## config.mk

```make
export PLATFORM = asap7
export DESIGN_NAME = if_inst_queue
export DESIGN_NICKNAME = d
export VERILOG_FILES = /design/src/rtl/if_inst_queue.sv
export SDC_FILE = /design/constraint.sdc
export NUM_CORES = 1
export LEC_CHECK = 0
export BUFFER_PORTS_ARGS = -buffer_cell BUFx2_ASAP7_75t_R
export CORE_MARGIN = 1
export CORE_UTILIZATION = 54
export CORNER = BC
export CTS_CLUSTER_SIZE = 30
export DETAILED_ROUTE_END_ITERATION = 10
export PLACE_DENSITY_LB_ADDON = 0.15
export SYNTH_ARGS = -nofsm -noshare
export SYNTH_HDL_FRONTEND = slang
export SYNTH_SLANG_ARGS = --single-unit
export TNS_END_PERCENT = 50
```

## constraint.sdc

```tcl
# times in ps, capacitances in fF
create_clock -name clk -period 230 [get_ports clk]
set_input_delay 0 -clock clk [delete_from_list [all_inputs] [get_ports clk]]
set_output_delay 0 -clock clk [all_outputs]
set_load 0.5 [all_outputs]
```

## src/rtl/if_inst_queue.sv

```systemverilog
`default_nettype none
// ============================================================================
// Module   : if_inst_queue
// Purpose  : Fetch-side instruction queue between the fetch pipeline and ID.
//            Stores DEPTH 8-byte fetch packets (two instruction slots plus
//            prediction and exception info) in a circular buffer. Drains one
//            instruction per cycle and skips slots that precede the fetch PC
//            or follow a predicted-taken branch.
// Ports    : clk, rst (async, active-high), flush (sync clear)
//            in_*  : fetch packet input with valid/ready handshake
//            out_* : single-instruction output to ID with valid/ready
//            count : number of packets currently held
// Revision : 1.0  initial release
// ============================================================================
module if_inst_queue #(
    parameter int DEPTH = 4
) (
    input  logic                   clk,
    input  logic                   rst,
    input  logic                   flush,
    input  logic                   in_valid,
    output logic                   in_ready,
    input  logic [31:0]            in_pc,
    input  logic [31:0]            in_inst0,
    input  logic [31:0]            in_inst1,
    input  logic                   in_pred_taken,
    input  logic                   in_pred_slot,
    input  logic [31:0]            in_pred_pc,
    input  logic                   in_excp,
    input  logic [6:0]             in_excp_code,
    output logic                   out_valid,
    input  logic                   out_ready,
    output logic [31:0]            out_pc,
    output logic [31:0]            out_inst,
    output logic                   out_pred_taken,
    output logic [31:0]            out_pred_pc,
    output logic                   out_excp,
    output logic [6:0]             out_excp_code,
    output logic [$clog2(DEPTH):0] count
);

    localparam int                 c_PTR_W = $clog2(DEPTH);
    localparam int                 c_CNT_W = c_PTR_W + 1;
    localparam logic [c_CNT_W-1:0] c_FULL  = c_CNT_W'(DEPTH);
    localparam logic [c_CNT_W-1:0] c_ONE   = c_CNT_W'(1);

    // Packet payload storage (not reset)
    logic [28:0] mem_pc_hi_q [DEPTH];
    logic [31:0] mem_inst0_q [DEPTH];
    logic [31:0] mem_inst1_q [DEPTH];
    logic        mem_start_q [DEPTH];
    logic        mem_end_q   [DEPTH];
    logic        mem_pt_q    [DEPTH];
    logic [31:0] mem_ppc_q   [DEPTH];
    logic        mem_excp_q  [DEPTH];
    logic [6:0]  mem_code_q  [DEPTH];

    // Control state
    logic [c_PTR_W-1:0] wptr_q, wptr_d;
    logic [c_PTR_W-1:0] rptr_q, rptr_d;
    logic [c_CNT_W-1:0] count_q, count_d;
    logic               hs_q, hs_d;

    logic               w_push;
    logic               w_pop;
    logic               w_retire;
    logic               w_in_start;
    logic               w_in_end;
    logic               w_in_pt;
    logic [c_PTR_W-1:0] w_rptr_nx;
    logic               w_unused_pc;

    // Low PC bits are implied by the slot index and never stored.
    assign w_unused_pc = ^in_pc[1:0];

    // ------------------------------------------------------------------
    // Handshakes: in_ready depends only on the registered count.
    // ------------------------------------------------------------------
    assign in_ready  = (count_q != c_FULL);
    assign out_valid = (count_q != '0);
    assign w_push    = in_valid && in_ready && !flush;
    assign w_pop     = out_valid && out_ready && !flush;
    assign w_retire  = w_pop && (hs_q == mem_end_q[rptr_q]);
    assign w_rptr_nx = rptr_q + 1'b1;
    assign count     = count_q;

    // ------------------------------------------------------------------
    // Incoming packet slot range. An exception packet emits only its first
    // slot; a prediction on a slot before the start slot is ignored.
    // ------------------------------------------------------------------
    always_comb begin
        w_in_start = in_pc[2];
        w_in_end   = 1'b1;
        w_in_pt    = 1'b0;
        if (in_excp) begin
            w_in_end = w_in_start;
        end else if (in_pred_taken) begin
            if (in_pred_slot >= w_in_start) begin
                w_in_end = in_pred_slot;
                w_in_pt  = 1'b1;
            end else begin
                w_in_end = w_in_start;
            end
        end
    end

    // ------------------------------------------------------------------
    // Next-state for pointers, count and head slot pointer
    // ------------------------------------------------------------------
    always_comb begin
        wptr_d  = wptr_q;
        rptr_d  = rptr_q;
        count_d = count_q;
        hs_d    = hs_q;
        if (flush) begin
            wptr_d  = '0;
            rptr_d  = '0;
            count_d = '0;
            hs_d    = 1'b0;
        end else begin
            if (w_push) begin
                wptr_d = wptr_q + 1'b1;
            end
            if (w_retire) begin
                rptr_d = w_rptr_nx;
            end
            case ({w_push, w_retire})
                2'b10:   count_d = count_q + 1'b1;
                2'b01:   count_d = count_q - 1'b1;
                default: count_d = count_q;
            endcase

            if (w_retire) begin
                // New head is either an already stored packet or, when the
                // queue held only the retiring packet, the one being pushed.
                if (count_q > c_ONE) begin
                    hs_d = mem_start_q[w_rptr_nx];
                end else if (w_push) begin
                    hs_d = w_in_start;
                end else begin
                    hs_d = 1'b0;
                end
            end else if (w_pop) begin
                // Not at end slot, so hs must be 0 here.
                hs_d = 1'b1;
            end else if (w_push && (count_q == '0)) begin
                hs_d = w_in_start;
            end
        end
    end

    always_ff @(posedge clk or posedge rst) begin
        if (rst) begin
            wptr_q  <= '0;
            rptr_q  <= '0;
            count_q <= '0;
            hs_q    <= 1'b0;
        end else begin
            wptr_q  <= wptr_d;
            rptr_q  <= rptr_d;
            count_q <= count_d;
            hs_q    <= hs_d;
        end
    end

    always_ff @(posedge clk) begin
        if (w_push) begin
            mem_pc_hi_q[wptr_q] <= in_pc[31:3];
            mem_inst0_q[wptr_q] <= in_inst0;
            mem_inst1_q[wptr_q] <= in_inst1;
            mem_start_q[wptr_q] <= w_in_start;
            mem_end_q[wptr_q]   <= w_in_end;
            mem_pt_q[wptr_q]    <= w_in_pt;
            mem_ppc_q[wptr_q]   <= in_pred_pc;
            mem_excp_q[wptr_q]  <= in_excp;
            mem_code_q[wptr_q]  <= in_excp_code;
        end
    end

    // ------------------------------------------------------------------
    // Head-entry output muxing
    // ------------------------------------------------------------------
    assign out_pc         = {mem_pc_hi_q[rptr_q], hs_q, 2'b00};
    assign out_inst       = mem_excp_q[rptr_q] ? 32'h0 :
                            (hs_q ? mem_inst1_q[rptr_q] : mem_inst0_q[rptr_q]);
    assign out_excp       = out_valid && mem_excp_q[rptr_q];
    assign out_excp_code  = mem_code_q[rptr_q];
    // The predicted branch is always the last emitted slot of its packet.
    assign out_pred_taken = out_valid && mem_pt_q[rptr_q] && (hs_q == mem_end_q[rptr_q]);
    assign out_pred_pc    = out_pred_taken ? mem_ppc_q[rptr_q] : (out_pc + 32'd4);

endmodule
`default_nettype wire

```

==> reports/metrics.csv, run 1 <==
stage;metric;value;unit
clock_network;worst-skew pair later-pin latency;78;ps
sta;final-layout worst hold slack;0.428;ps
drt;antenna viol nets, final;0;
synthesis;share of synthesized area occupied by flip-flops and latches;42.5;%
min_path;hold path depth;8;
floorplan;area enclosed by the die boundary;814;um2
sta;unrepaired setup endpoints after global routing;true;
floorplan;Std-Cell Core Area;693;um2
layout;area growth from synthesis to layout;33.6;%
synthesis;post-synthesis compound-gate area fraction;25.1;%
layout;share of cells above drive strength 1;45.1;%
drt;vias per cell;7.05;
synthesis;Gate Count Post-Synth;2994;
sta;final setup violation count;149;
critical_path;startpoint of the most critical register-to-register path;rptr_q[0]$_DFFE_PP0P_;
critical_path;type of the worst setup path;reg2out;
synthesis;number of distinct standard cells referenced by the synthesized netlist;46;
synthesis;Async S/R FF share, synth;1.45;%
sta;final clock period utilization by the worst path;162;%
drt;DRC violation total after the first TritonRoute iteration;710;
critical_path;kind of start point of the critical path;flip-flop;
min_path;class of the most critical hold timing path;in2reg;
critical_path;buffers and inverters on the worst path;6;
critical_path;family with the most delay on the worst path;buffers and inverters;
flow_run;Max-Cap Viols;0;
power_and_ir_drop;Worst IR Drop VDD;16900;uV
sta;Min Clock Period, post-route;373;ps
global_route;largest net degree at the start of global routing;72;
placed_design;GP Congestion;0.603;
critical_path;delay of the slowest cell on the worst path;46;ps
floorplan;row count;97;
layout;count of inserted antenna diode cells;0;
clock_network;clock tree from TritonCTS;done;
synthesis;main combinational cell family by area after synthesis;compound AO/OA/AOI/OAI gates;
floorplan;vertical die dimension;28.5;um
global_route;number of global-route vias before repair;28400;
sta;Setup WS post-layout;-143;ps
power_and_ir_drop;PwrDens;30100;nW/um2
sta;maximum clock skew at final layout;9.16;ps
floorplan;x dimension of the die;28.5;um
synthesis;flip-flop cell with the highest count after synthesis;DFFHQNx1_ASAP7_75t_R;
layout;summed area of non-filler cells in the final layout;508;um2
synthesis;average size of a mapped cell;0.127;um2
critical_path;critical path, cell by cell;BUFx6f > BUFx6f > BUFx12f > BUFx6f > BUFx12f > NAND2x1 > OA211x2 > OR3x1 > AND3x1 > BUFx3;
critical_path;Slowest-stage cell, CP;DFFASRHQNx1_ASAP7_75t_R;
clock_network;number of clock buffers inserted by TritonCTS;29;
sta;worst slew margin relative to its limit;40.1;%
sta;maximum clock frequency;2680;MHz
sta;measured slew at the worst slew-check pin;192;ps
min_path;min-delay src;in_pred_slot;
drt;wire per inst;2.22;um
clock_network;number of buffers on the longest clock path;3;
placed_design;Post-DP Area;415;um2
placed_design;I/O Buffers;248;
synthesis;basic-gate share of the synthesized area counting and, or, nand and nor cells;23.9;%
global_route;grt ovf;0;
synthesis;adder and majority gate portion of the synthesized area;0;%
critical_path;Worst EP required;230;ps
clock_network;root buffer cell;BUFx8_ASAP7_75t_R;
synthesis;xor/xnor cell area share of the yosys netlist;0.648;%
clock_network;H-tree lvl count;1;
critical_path;worst endpoint data arrival time;373;ps
critical_path;CP startpoint;rptr_q[0]$_DFFE_PP0P_;
power_and_ir_drop;leak pwr;342;nW
layout;Fill cells;3252;
critical_path;Reg2Reg Setup Slack;-40;ps
synthesis;warning count from the yosys run;1;
clock_network;clock transition at the registers of the reported paths;15;ps
placed_design;post-detailed-placement half-perimeter wirelength;6020;um
floorplan;starting utilization of the core area;54.8;%
layout;register area;162;um2
layout;area of the multi-input gates;193;um2
synthesis;Cell Area, Synth;380;um2
layout;most frequent standard cell in the layout excluding fill and tap cells;BUFx2_ASAP7_75t_R;
drt;Post-route DRC;0;
critical_path;Register-to-Register Path Depth;12;
drt;iteration count of the initial detailed-routing pass;4;
sta;max-slew violation total from the final report;0;
status;failing checks;setup timing;
drt;total wirelength of the detailed-routed design;9860;um
drt;Via Count;31400;
status;status;finished with violations;
global_route;GRT Total Usage;13.5;%
critical_path;kind of capture point of the worst setup path;primary output;
critical_path;maximum fanout count along the critical path;68;
critical_path;logic depth of the worst path, buffers included;10;
critical_path;Crit path top cell by count;BUFx6f_ASAP7_75t_R;
global_route;wire length of the first global-routing pass;14600;um
sta;Final Hold Viols;0;
layout;highest-count cells in the layout ignoring fill and taps;1017 x BUFx2_ASAP7_75t_R, 586 x AO21x1_ASAP7_75t_R, 545 x NOR2x1_ASAP7_75t_R;
clock_network;Clock Sinks;552;
synthesis;Yosys reg bits;552;
floorplan;I/O pin count;253;
layout;nets@finish;4328;
-- worst register-to-register path: cells and delay by family, from the launching register on --
| family | cells | stage delay [ps] |
|---|---|---|
| AO/OA/AOI/OAI | 3 | 67 |
| AND/OR/NAND/NOR | 2 | 29 |
| buffers and inverters | 7 | 111 |
| flip-flops | 1 | 46 |
-- state kept, by name (all words and copies together) (netlist names) --
signal	cells
mem_excp_q	4
mem_pt_q	4
rptr_q	2
mem_ppc_q	128
mem_code_q	28
mem_pc_hi_q	116
count	3
mem_start_q	4
hs_q	1
mem_inst0_q	128
mem_end_q	4
wptr_q	2
mem_inst1_q	128
-- final timing paths --
path / to
hold / removal: mem_end_q[3]$_DFFE_PP_
setup / recovery: out_inst[10]
hold reg to reg: mem_end_q[1]$_DFFE_PP_
min in group asynchronous: count[2]$_DFFE_PP0P_
setup reg to reg: hs_q$_DFFE_PP0P_
max in group asynchronous: rptr_q[0]$_DFFE_PP0P_
-- cell families after synthesis --
family | Yosys count
flops | 552
buf+inv | 472
other cells | 2
xor+xnor | 15
simple gates | 1024
compound gates | 929
-- report_power, final --
part,switching [mW],internal [mW],total [mW]
Clock,1.33,1.43,2.76
Combinational,2.24,3.47,5.71
Sequential,1.04,5.80,6.83
Total,4.60,10.7,15.3
-- through the flow --
step	power, mW	instances	setup TNS, ps	setup slack [ps]	util, %
final	15.3	4449	-9114	-143	73.3
after global routing	15.7	4449	-9818	-132	73.3
after CTS	15.0	4299	-8598	-120	70.9
after detailed placement	11.8	3490	-2580	-45.2	59.8
after global placement	11.7	3490	-2486	-46.1	59.8
after floorplan	10.7	3002	-254	-10.7	-
-- cell type report --
cell class,instances,share of cell area (%)
clock buffer,41,2.23
clock inverter,11,0.256
inverter,229,2.00
multi-input combinational,1970,38.1
sequential,552,31.8
tap,243,1.40
tie,10,0.0862
timing repair buffer,1393,24.1
-- synthesized netlist by cell type (4+ instances only) --
master                     n  share of area (%)
AO21x1_ASAP7_75t_R       592                 14
NOR2x1_ASAP7_75t_R       547                 13
DFFHQNx1_ASAP7_75t_R     544                 42
NAND2x1_ASAP7_75t_R      239                5.5
INVx1_ASAP7_75t_R        227                2.6
OA211x2_ASAP7_75t_R      219                6.7
BUFx2_ASAP7_75t_R        130                2.5
BUFx3_ASAP7_75t_R        107                2.5
OR3x1_ASAP7_75t_R         87                2.0
AND2x2_ASAP7_75t_R        51                1.2
AND3x1_ASAP7_75t_R        46                1.1
OR2x2_ASAP7_75t_R         33               0.76
AO211x2_ASAP7_75t_R       30                1.8
OA21x2_ASAP7_75t_R        30               0.81
OAI21x1_ASAP7_75t_R       22               0.68
AOI21x1_ASAP7_75t_R       10               0.31
XNOR2x2_ASAP7_75t_R        9               0.38
DFFASRHQNx1_ASAP7_75t_R    8               0.80
AND4x1_ASAP7_75t_R         6               0.16
AO31x2_ASAP7_75t_R         6               0.37
AO22x1_ASAP7_75t_R         5               0.17
AOI22x1_ASAP7_75t_R        4               0.15
-- per-layer routing --
layer | share of wire [%] | track usage, % | wire length [um] | vias to the layer above
M6 | 0 | 0 | 0 | 0
M2 | 36 | 32.1 | 3560 | 16800
M4 | 11 | 2.18 | 1050 | 260
M7 | 0 | 0.0544 | 0 | -
M3 | 50 | 28.6 | 4970 | 1991
M1 | - | - | - | 12300
M5 | 2.8 | 2.65 | 278 | 0
-- repair_timing --
action | CTS | global route
pin swaps | 60 | 54
setup endpoints to repair | 108 | 205
gates resized for setup | 191 | 106
hold buffers | 718 | 116
hold endpoints to repair | 560 | 94
setup buffers | 21 | 23
gates cloned | 18 | 18
Power figures use the tool's default switching activity.
==> run 2: changes to the inputs <==
--- a/config.mk
+++ b/config.mk
@@ -15,4 +15,3 @@
 export SYNTH_ARGS = -nofsm -noshare
 export SYNTH_HDL_FRONTEND = slang
 export SYNTH_SLANG_ARGS = --single-unit
-export TNS_END_PERCENT = 50
==> run 2 against run 1 <==
The run still ends with setup timing unresolved; flip-flop and latch count is the same; combinational power down 4.2%; power increased by 0.18%; clock-buffer cell count rose by 5; routed wire length is 2.2% lower; critical endpoint is now out_inst[12]; largest power group unchanged.
==> reports/metrics.csv, run 2 (synthesis gave the netlist of run 1 again) <==
stage;metric;value;unit
sta;Min Clock Period, post-route;355;ps
placed_design;worst setup timing slack at the placement stage;-48.4;ps
min_path;hold-critical path endpoint;mem_excp_q[1]$_DFFE_PP_;
layout;count of inserted antenna diode cells;0;
critical_path;Crit path top cell by count;BUFx6f_ASAP7_75t_R;
power_and_ir_drop;switching power;4.55;mW
global_route;number of global-route vias before repair;28700;
floorplan;x dimension of the die;28.5;um
sta;final setup violation count;108;
power_and_ir_drop;part of the power in the clock network;19.8;%
clock_network;Clock Sinks;552;
sta;Final Hold Viols;0;
sta;final-layout worst hold slack;3.09;ps
sta;worst slew margin relative to its limit;46.2;%
drt;wire per inst;2.17;um
critical_path;critical path, cell by cell;BUFx6f > BUFx12f > BUFx6f > BUFx24 > OA211x2 > OR3x1 > AND3x1 > BUFx2;
placed_design;GP Congestion;0.583;
status;status;finished with violations;
power_and_ir_drop;Worst IR Drop VDD;12400;uV
clock_network;number of buffers on the longest clock path;3;
power_and_ir_drop;PwrDens;30500;nW/um2
critical_path;worst endpoint data arrival time;355;ps
clock_network;number of clock buffers inserted by TritonCTS;29;
placed_design;count of placed standard cells including taps;3513;
drt;vias per cell;6.99;
layout;largest registers;mem_inst0_q x128, mem_inst1_q x128, mem_ppc_q x128;
drt;Via Count;31000;
layout;register area;162;um2
sta;maximum clock frequency;2820;MHz
layout;most frequent standard cell in the layout excluding fill and tap cells;BUFx2_ASAP7_75t_R;
critical_path;Register-to-Register Path Depth;10;
layout;final core utilization;72.5;%
drt;Post-route DRC;0;
status;failing checks;setup timing;
clock_network;root buffer cell;BUFx8_ASAP7_75t_R;
sta;max-slew violation total from the final report;0;
min_path;class of the most critical hold timing path;in2reg;
power_and_ir_drop;sequential fraction of design power;44.5;%
sta;measured slew at the worst slew-check pin;172;ps
clock_network;clock transition at the registers of the reported paths;17;ps
layout;area of the multi-input gates;192;um2
critical_path;delay of the slowest cell on the worst path;53;ps
drt;total wirelength of the detailed-routed design;9640;um
critical_path;Reg2Reg Setup Slack;-27;ps
layout;share of cells above drive strength 1;44.6;%
layout;area growth from synthesis to layout;32.1;%
critical_path;kind of capture point of the worst setup path;primary output;
min_path;hold path depth;7;
drt;iteration count of the initial detailed-routing pass;4;
floorplan;I/O pin count;253;
critical_path;startpoint of the most critical register-to-register path;rptr_q[0]$_DFFE_PP0P_;
min_path;min-delay src;in_excp;
floorplan;area enclosed by the die boundary;814;um2
placed_design;I/O Buffers;248;
power_and_ir_drop;switching power share of the total;29.7;%
global_route;grt ovf;0;
critical_path;Slowest-stage cell, CP;OA211x2_ASAP7_75t_R;
critical_path;type of the worst setup path;reg2out;
layout;summed area of non-filler cells in the final layout;502;um2
global_route;largest net degree at the start of global routing;73;
sta;unrepaired setup endpoints after global routing;true;
clock_network;H-tree lvl count;1;
sta;Setup WS post-layout;-125;ps
drt;DRC violation total after the first TritonRoute iteration;721;
clock_network;worst-skew pair later-pin latency;78;ps
floorplan;starting utilization of the core area;54.8;%
sta;maximum clock skew at final layout;9.13;ps
critical_path;end of the worst register-to-register path;count[1]$_DFFE_PP0P_;
layout;nets@finish;4317;
placed_design;Post-DP Area;416;um2
critical_path;maximum fanout count along the critical path;67;
sta;final clock period utilization by the worst path;154;%
layout;Fill cells;3312;
global_route;GRT Total Usage;13.6;%
placed_design;post-detailed-placement half-perimeter wirelength;6120;um
layout;Final Non-Filler Cells;4439;
power_and_ir_drop;cell-internal power;10.8;mW
power_and_ir_drop;Logic pwr share;35.7;%
critical_path;kind of start point of the critical path;flip-flop;
critical_path;Worst EP required;230;ps
floorplan;Std-Cell Core Area;693;um2
flow_run;Max-Cap Viols;0;
power_and_ir_drop;leak pwr;330;nW
floorplan;row count;97;
drt;antenna viol nets, final;0;
global_route;wire length of the first global-routing pass;14700;um
clock_network;clock tree from TritonCTS;done;
floorplan;vertical die dimension;28.5;um
layout;highest-count cells in the layout ignoring fill and taps;1077 x BUFx2_ASAP7_75t_R, 588 x AO21x1_ASAP7_75t_R, 545 x NOR2x1_ASAP7_75t_R;
run 2: changes by cell type in the layout (fill, tap and decap cells not counted), sizes merged:
cell,previous run,this run
BUF,1434,1429
NOR3,5,4
INV,239,233
CKINVDC,1,3
run 2: layout make-up:
type,count,share of cell area (%)
well taps,243,1.41
clock buffers,46,2.66
flip-flops and latches,552,32.2
repair buffers,1383,23.2
clock inverters,7,0.270
inverters,229,2.02
multi-input cells,1969,38.2
tie cells,10,0.0871
run 2: critical path, delay by kind of cell, from the launching register on:
| family | cells | cell delay [ps] |
|---|---|---|
| buffers and inverters | 5 | 86 |
| AO/OA/AOI/OAI | 1 | 53 |
| flip-flops | 1 | 44 |
| AND/OR/NAND/NOR | 2 | 36 |
run 2: how the worst max path moves through the flow:
stage,endpoint,slack [ps],depth (start not counted),from
floorplan,out_pred_pc[28],-11,9,rptr_q[0]$_DFFE_PP0P_
global placement,out_inst[12],-48,6,rptr_q[0]$_DFFE_PP0P_
detailed placement,out_pred_pc[28],-48,11,rptr_q[0]$_DFFE_PP0P_
CTS,out_pred_pc[28],-119,11,rptr_q[0]$_DFFE_PP0P_
global route,out_pred_pc[28],-135,12,rptr_q[0]$_DFFE_PP0P_
finish,out_inst[12],-125,8,rptr_q[0]$_DFFE_PP0P_
run 2: power groups by stage:
stage	clock network [mW]	registers (mW)	logic, mW
floorplan	0	6.82	3.88
global placement	0	6.91	4.81
detailed placement	0	6.93	4.87
CTS	3.04	6.81	5.28
global route	3.14	6.89	5.70
finish	3.03	6.83	5.47
run 2: timing repair:
action	4_1_cts	5_1_grt
hold endpoints to repair	560	92
hold buffers	719	116
setup buffers	7	17
pin swaps	24	34
setup endpoints to repair	121	193
gates resized for setup	87	58
cloned	12	2
run 2: stage by stage:
| stage | power (mW) | setup TNS [ps] |
|---|---|---|
| 6_report | 15.3 | -8571 |
| 5_1_grt | 15.7 | -9941 |
| 4_1_cts | 15.1 | -8245 |
| 3_5_place_dp | 11.8 | -2667 |
| 3_3_place_gp | 11.7 | -2505 |
| 2_1_floorplan | 10.7 | -101 |
run 2: per-layer routing:
metal / share of wire, % / routed length, um / GRT usage, % / up-vias
M1: - / - / - / 12300
M2: 37 / 3590 / 32.2 / 16700
M3: 49 / 4750 / 28.5 / 1866
M4: 11 / 1080 / 2.79 / 228
M5: 2.3 / 225 / 2.33 / 2
M6: 0 / 0 / 0 / 0
M7: 0 / 0 / 0 / -
==> run 3: changes to the inputs <==
--- a/config.mk
+++ b/config.mk
@@ -11,6 +11,7 @@
 export CORNER = BC
 export CTS_CLUSTER_SIZE = 30
 export DETAILED_ROUTE_END_ITERATION = 10
+export HOLD_SLACK_MARGIN = 6.0
 export PLACE_DENSITY_LB_ADDON = 0.15
 export SYNTH_ARGS = -nofsm -noshare
 export SYNTH_HDL_FRONTEND = slang
==> constraint.sdc (replaced) <==
# times in ps, capacitances in fF
create_clock -name clk -period 230 [get_ports clk]
set_input_delay 0 -clock clk [delete_from_list [all_inputs] [get_ports clk]]
set_output_delay 0 -clock clk [all_outputs]
set_load 1 [all_outputs]
==> run 3 against run 2 <==
The flow still finishes with violations (setup timing); combinational power rose by 4.2%; sequential share of layout area is 0.79 points lower; clock skew fell by 0.25 ps; register-to-register slack worse by 15 ps; via count grew 2.3%; core utilization increased by 1.8 points; die area unchanged; largest cell class unchanged; largest power group unchanged.
==> reports/metrics.csv, run 3 (synthesis gave the netlist of run 1 again) <==
stage;metric;value;unit
clock_network;root buffer cell;BUFx8_ASAP7_75t_R;
global_route;grt ovf;0;
power_and_ir_drop;Worst IR Drop VDD;12900;uV
global_route;wire length of the first global-routing pass;14600;um
floorplan;row count;97;
global_route;M2 Resource Use GR;31.3;%
clock_network;number of clock buffers inserted by TritonCTS;29;
layout;highest-count cells in the layout ignoring fill and taps;1191 x BUFx2_ASAP7_75t_R, 584 x AO21x1_ASAP7_75t_R, 544 x DFFHQNx1_ASAP7_75t_R;
drt;M4 routed WL;1100;um
floorplan;area enclosed by the die boundary;814;um2
clock_network;number of buffers on the longest clock path;3;
floorplan;Std-Cell Core Area;693;um2
clock_network;H-tree lvl count;1;
layout;share of cells above drive strength 1;46.8;%
critical_path;Register-to-Register Path Depth;11;
sta;worst slew margin relative to its limit;44.5;%
layout;nets@finish;4444;
critical_path;kind of capture point of the worst setup path;primary output;
clock_network;clock tree from TritonCTS;done;
clock_network;worst-skew pair later-pin latency;79;ps
global_route;GRT Total Usage;13.5;%
critical_path;end of the worst register-to-register path;count[1]$_DFFE_PP0P_;
critical_path;Worst EP required;230;ps
critical_path;type of the worst setup path;reg2out;
drt;iteration count of the initial detailed-routing pass;4;
placed_design;count of placed standard cells including taps;3493;
critical_path;kind of start point of the critical path;flip-flop;
layout;largest registers;mem_inst0_q x128, mem_inst1_q x128, mem_ppc_q x128;
critical_path;Crit path top cell by count;BUFx6f_ASAP7_75t_R;
critical_path;delay of the slowest cell on the worst path;43;ps
sta;Min Clock Period, post-route;365;ps
flow_run;Max-Cap Viols;0;
sta;measured slew at the worst slew-check pin;177;ps
clock_network;clock transition at the registers of the reported paths;17;ps
drt;antenna viol nets, final;0;
layout;area growth from synthesis to layout;35.4;%
floorplan;vertical die dimension;28.5;um
floorplan;I/O pin count;253;
placed_design;I/O Buffers;248;
global_route;routing usage on M4;2.69;%
layout;count of inserted antenna diode cells;0;
clock_network;Clock Sinks;552;
layout;Final Non-Filler Cells;4566;
power_and_ir_drop;PwrDens;29600;nW/um2
global_route;GR Layer Usage M3;28.7;%
placed_design;post-detailed-placement half-perimeter wirelength;5950;um
critical_path;Slowest-stage cell, CP;DFFASRHQNx1_ASAP7_75t_R;
drt;vias per cell;6.95;
sta;maximum clock skew at final layout;8.88;ps
sta;final setup violation count;121;
drt;total wirelength of the detailed-routed design;10000;um
sta;Total Negative Setup Slacks;-9004;ps
sta;max-slew violation total from the final report;0;
global_route;number of global-route vias before repair;28400;
min_path;hold-critical path endpoint;mem_ppc_q[3][2]$_DFFE_PP_;
layout;most frequent standard cell in the layout excluding fill and tap cells;BUFx2_ASAP7_75t_R;
drt;M3 Wirelength;5110;um
min_path;class of the most critical hold timing path;in2reg;
power_and_ir_drop;leak pwr;341;nW
layout;final core utilization;74.3;%
drt;DRC violation total after the first TritonRoute iteration;695;
sta;maximum clock frequency;2740;MHz
critical_path;startpoint of the most critical register-to-register path;rptr_q[0]$_DFFE_PP0P_;
critical_path;maximum fanout count along the critical path;84;
sta;Setup WS post-layout;-135;ps
sta;final clock period utilization by the worst path;159;%
global_route;largest net degree at the start of global routing;85;
drt;Via Count;31800;
sta;Final Hold Viols;0;
drt;wire per inst;2.20;um
min_path;min-delay src;in_pred_pc[2];
placed_design;GP Congestion;0.586;
floorplan;x dimension of the die;28.5;um
critical_path;worst endpoint data arrival time;365;ps
critical_path;Reg2Reg Setup Slack;-42;ps
sta;unrepaired setup endpoints after global routing;true;
placed_design;worst setup timing slack at the placement stage;-49.2;ps
status;failing checks;setup timing;
floorplan;starting utilization of the core area;54.8;%
min_path;hold path depth;8;
status;status;finished with violations;
global_route;global-route layer with the greatest usage;M2;
drt;Post-route DRC;0;
critical_path;critical path, cell by cell;BUFx6f > BUFx12f > BUFx6f > BUFx10 > NAND2x1 > OA211x2 > OR3x1 > AND3x1 > BUFx2;
drt;post-route M2 wirelength;3590;um
run 3: stage by stage:
stage	hold slack, ps	area [um2]	total power [mW]
final	7.80	515	15.2
after global routing	6.35	515	15.6
after CTS	-64.2	485	14.9
after detailed placement	14.2	415	11.8
after global placement	14.5	415	11.7
after floorplan	-4.37	382	10.7
run 3: cell type report:
| class | instances | area, um2 |
|---|---|---|
| Multi-Input combinational cell | 1969 | 193 |
| Fill cell | 3157 | 178 |
| Sequential cell | 552 | 162 |
| Timing Repair Buffer | 1510 | 130 |
| Clock buffer | 50 | 11.7 |
| Inverter | 229 | 10.2 |
| Tap cell | 243 | 7.09 |
| Tie cell | 10 | 0.437 |
| Clock inverter | 3 | 0.292 |
run 3: where the power goes:
part / internal (mW) / switching, mW / total (mW)
combinational: 3.41 / 2.28 / 5.70
sequential: 5.80 / 1.04 / 6.84
clock: 1.42 / 1.27 / 2.69
total: 10.6 / 4.60 / 15.2
run 3: timing repair:
action                                  CTS  global route
cloned                                   14            20
endpoints found under the hold margin   560           160
endpoints found under the setup margin  108           256
pin swaps                                14            25
gates resized for setup                 106           129
setup buffers                            12            28
hold buffers                            718           230
run 3: worst max-delay path by stage:
stage / start / end / slack [ps] / cells past startpoint
2_1_floorplan: rptr_q[0]$_DFFE_PP0P_ / out_pred_pc[30] / -12 / 9
3_3_place_gp: rptr_q[0]$_DFFE_PP0P_ / out_pred_pc[25] / -46 / 12
4_1_cts: rptr_q[0]$_DFFE_PP0P_ / out_pred_pc[25] / -123 / 13
3_5_place_dp: rptr_q[0]$_DFFE_PP0P_ / out_pred_pc[25] / -49 / 12
6_report: rptr_q[0]$_DFFE_PP0P_ / out_inst[11] / -135 / 9
5_1_grt: rptr_q[0]$_DFFE_PP0P_ / out_pred_pc[28] / -131 / 11
run 3: worst max-delay path, delay by kind of cell, from the launching register on:
family / cells / cell delay [ps]
buf+inv: 5 / 93
compound gates: 1 / 25
flops: 1 / 43
simple gates: 3 / 68
run 3: routing by layer:
| layer | part of all wire, % | vias to the layer above |
|---|---|---|
| M1 | - | 12500 |
| M2 | 36 | 17100 |
| M3 | 51 | 1953 |
| M4 | 11 | 223 |
| M5 | 2.3 | 2 |
| M6 | 0 | 0 |
| M7 | 0 | - |
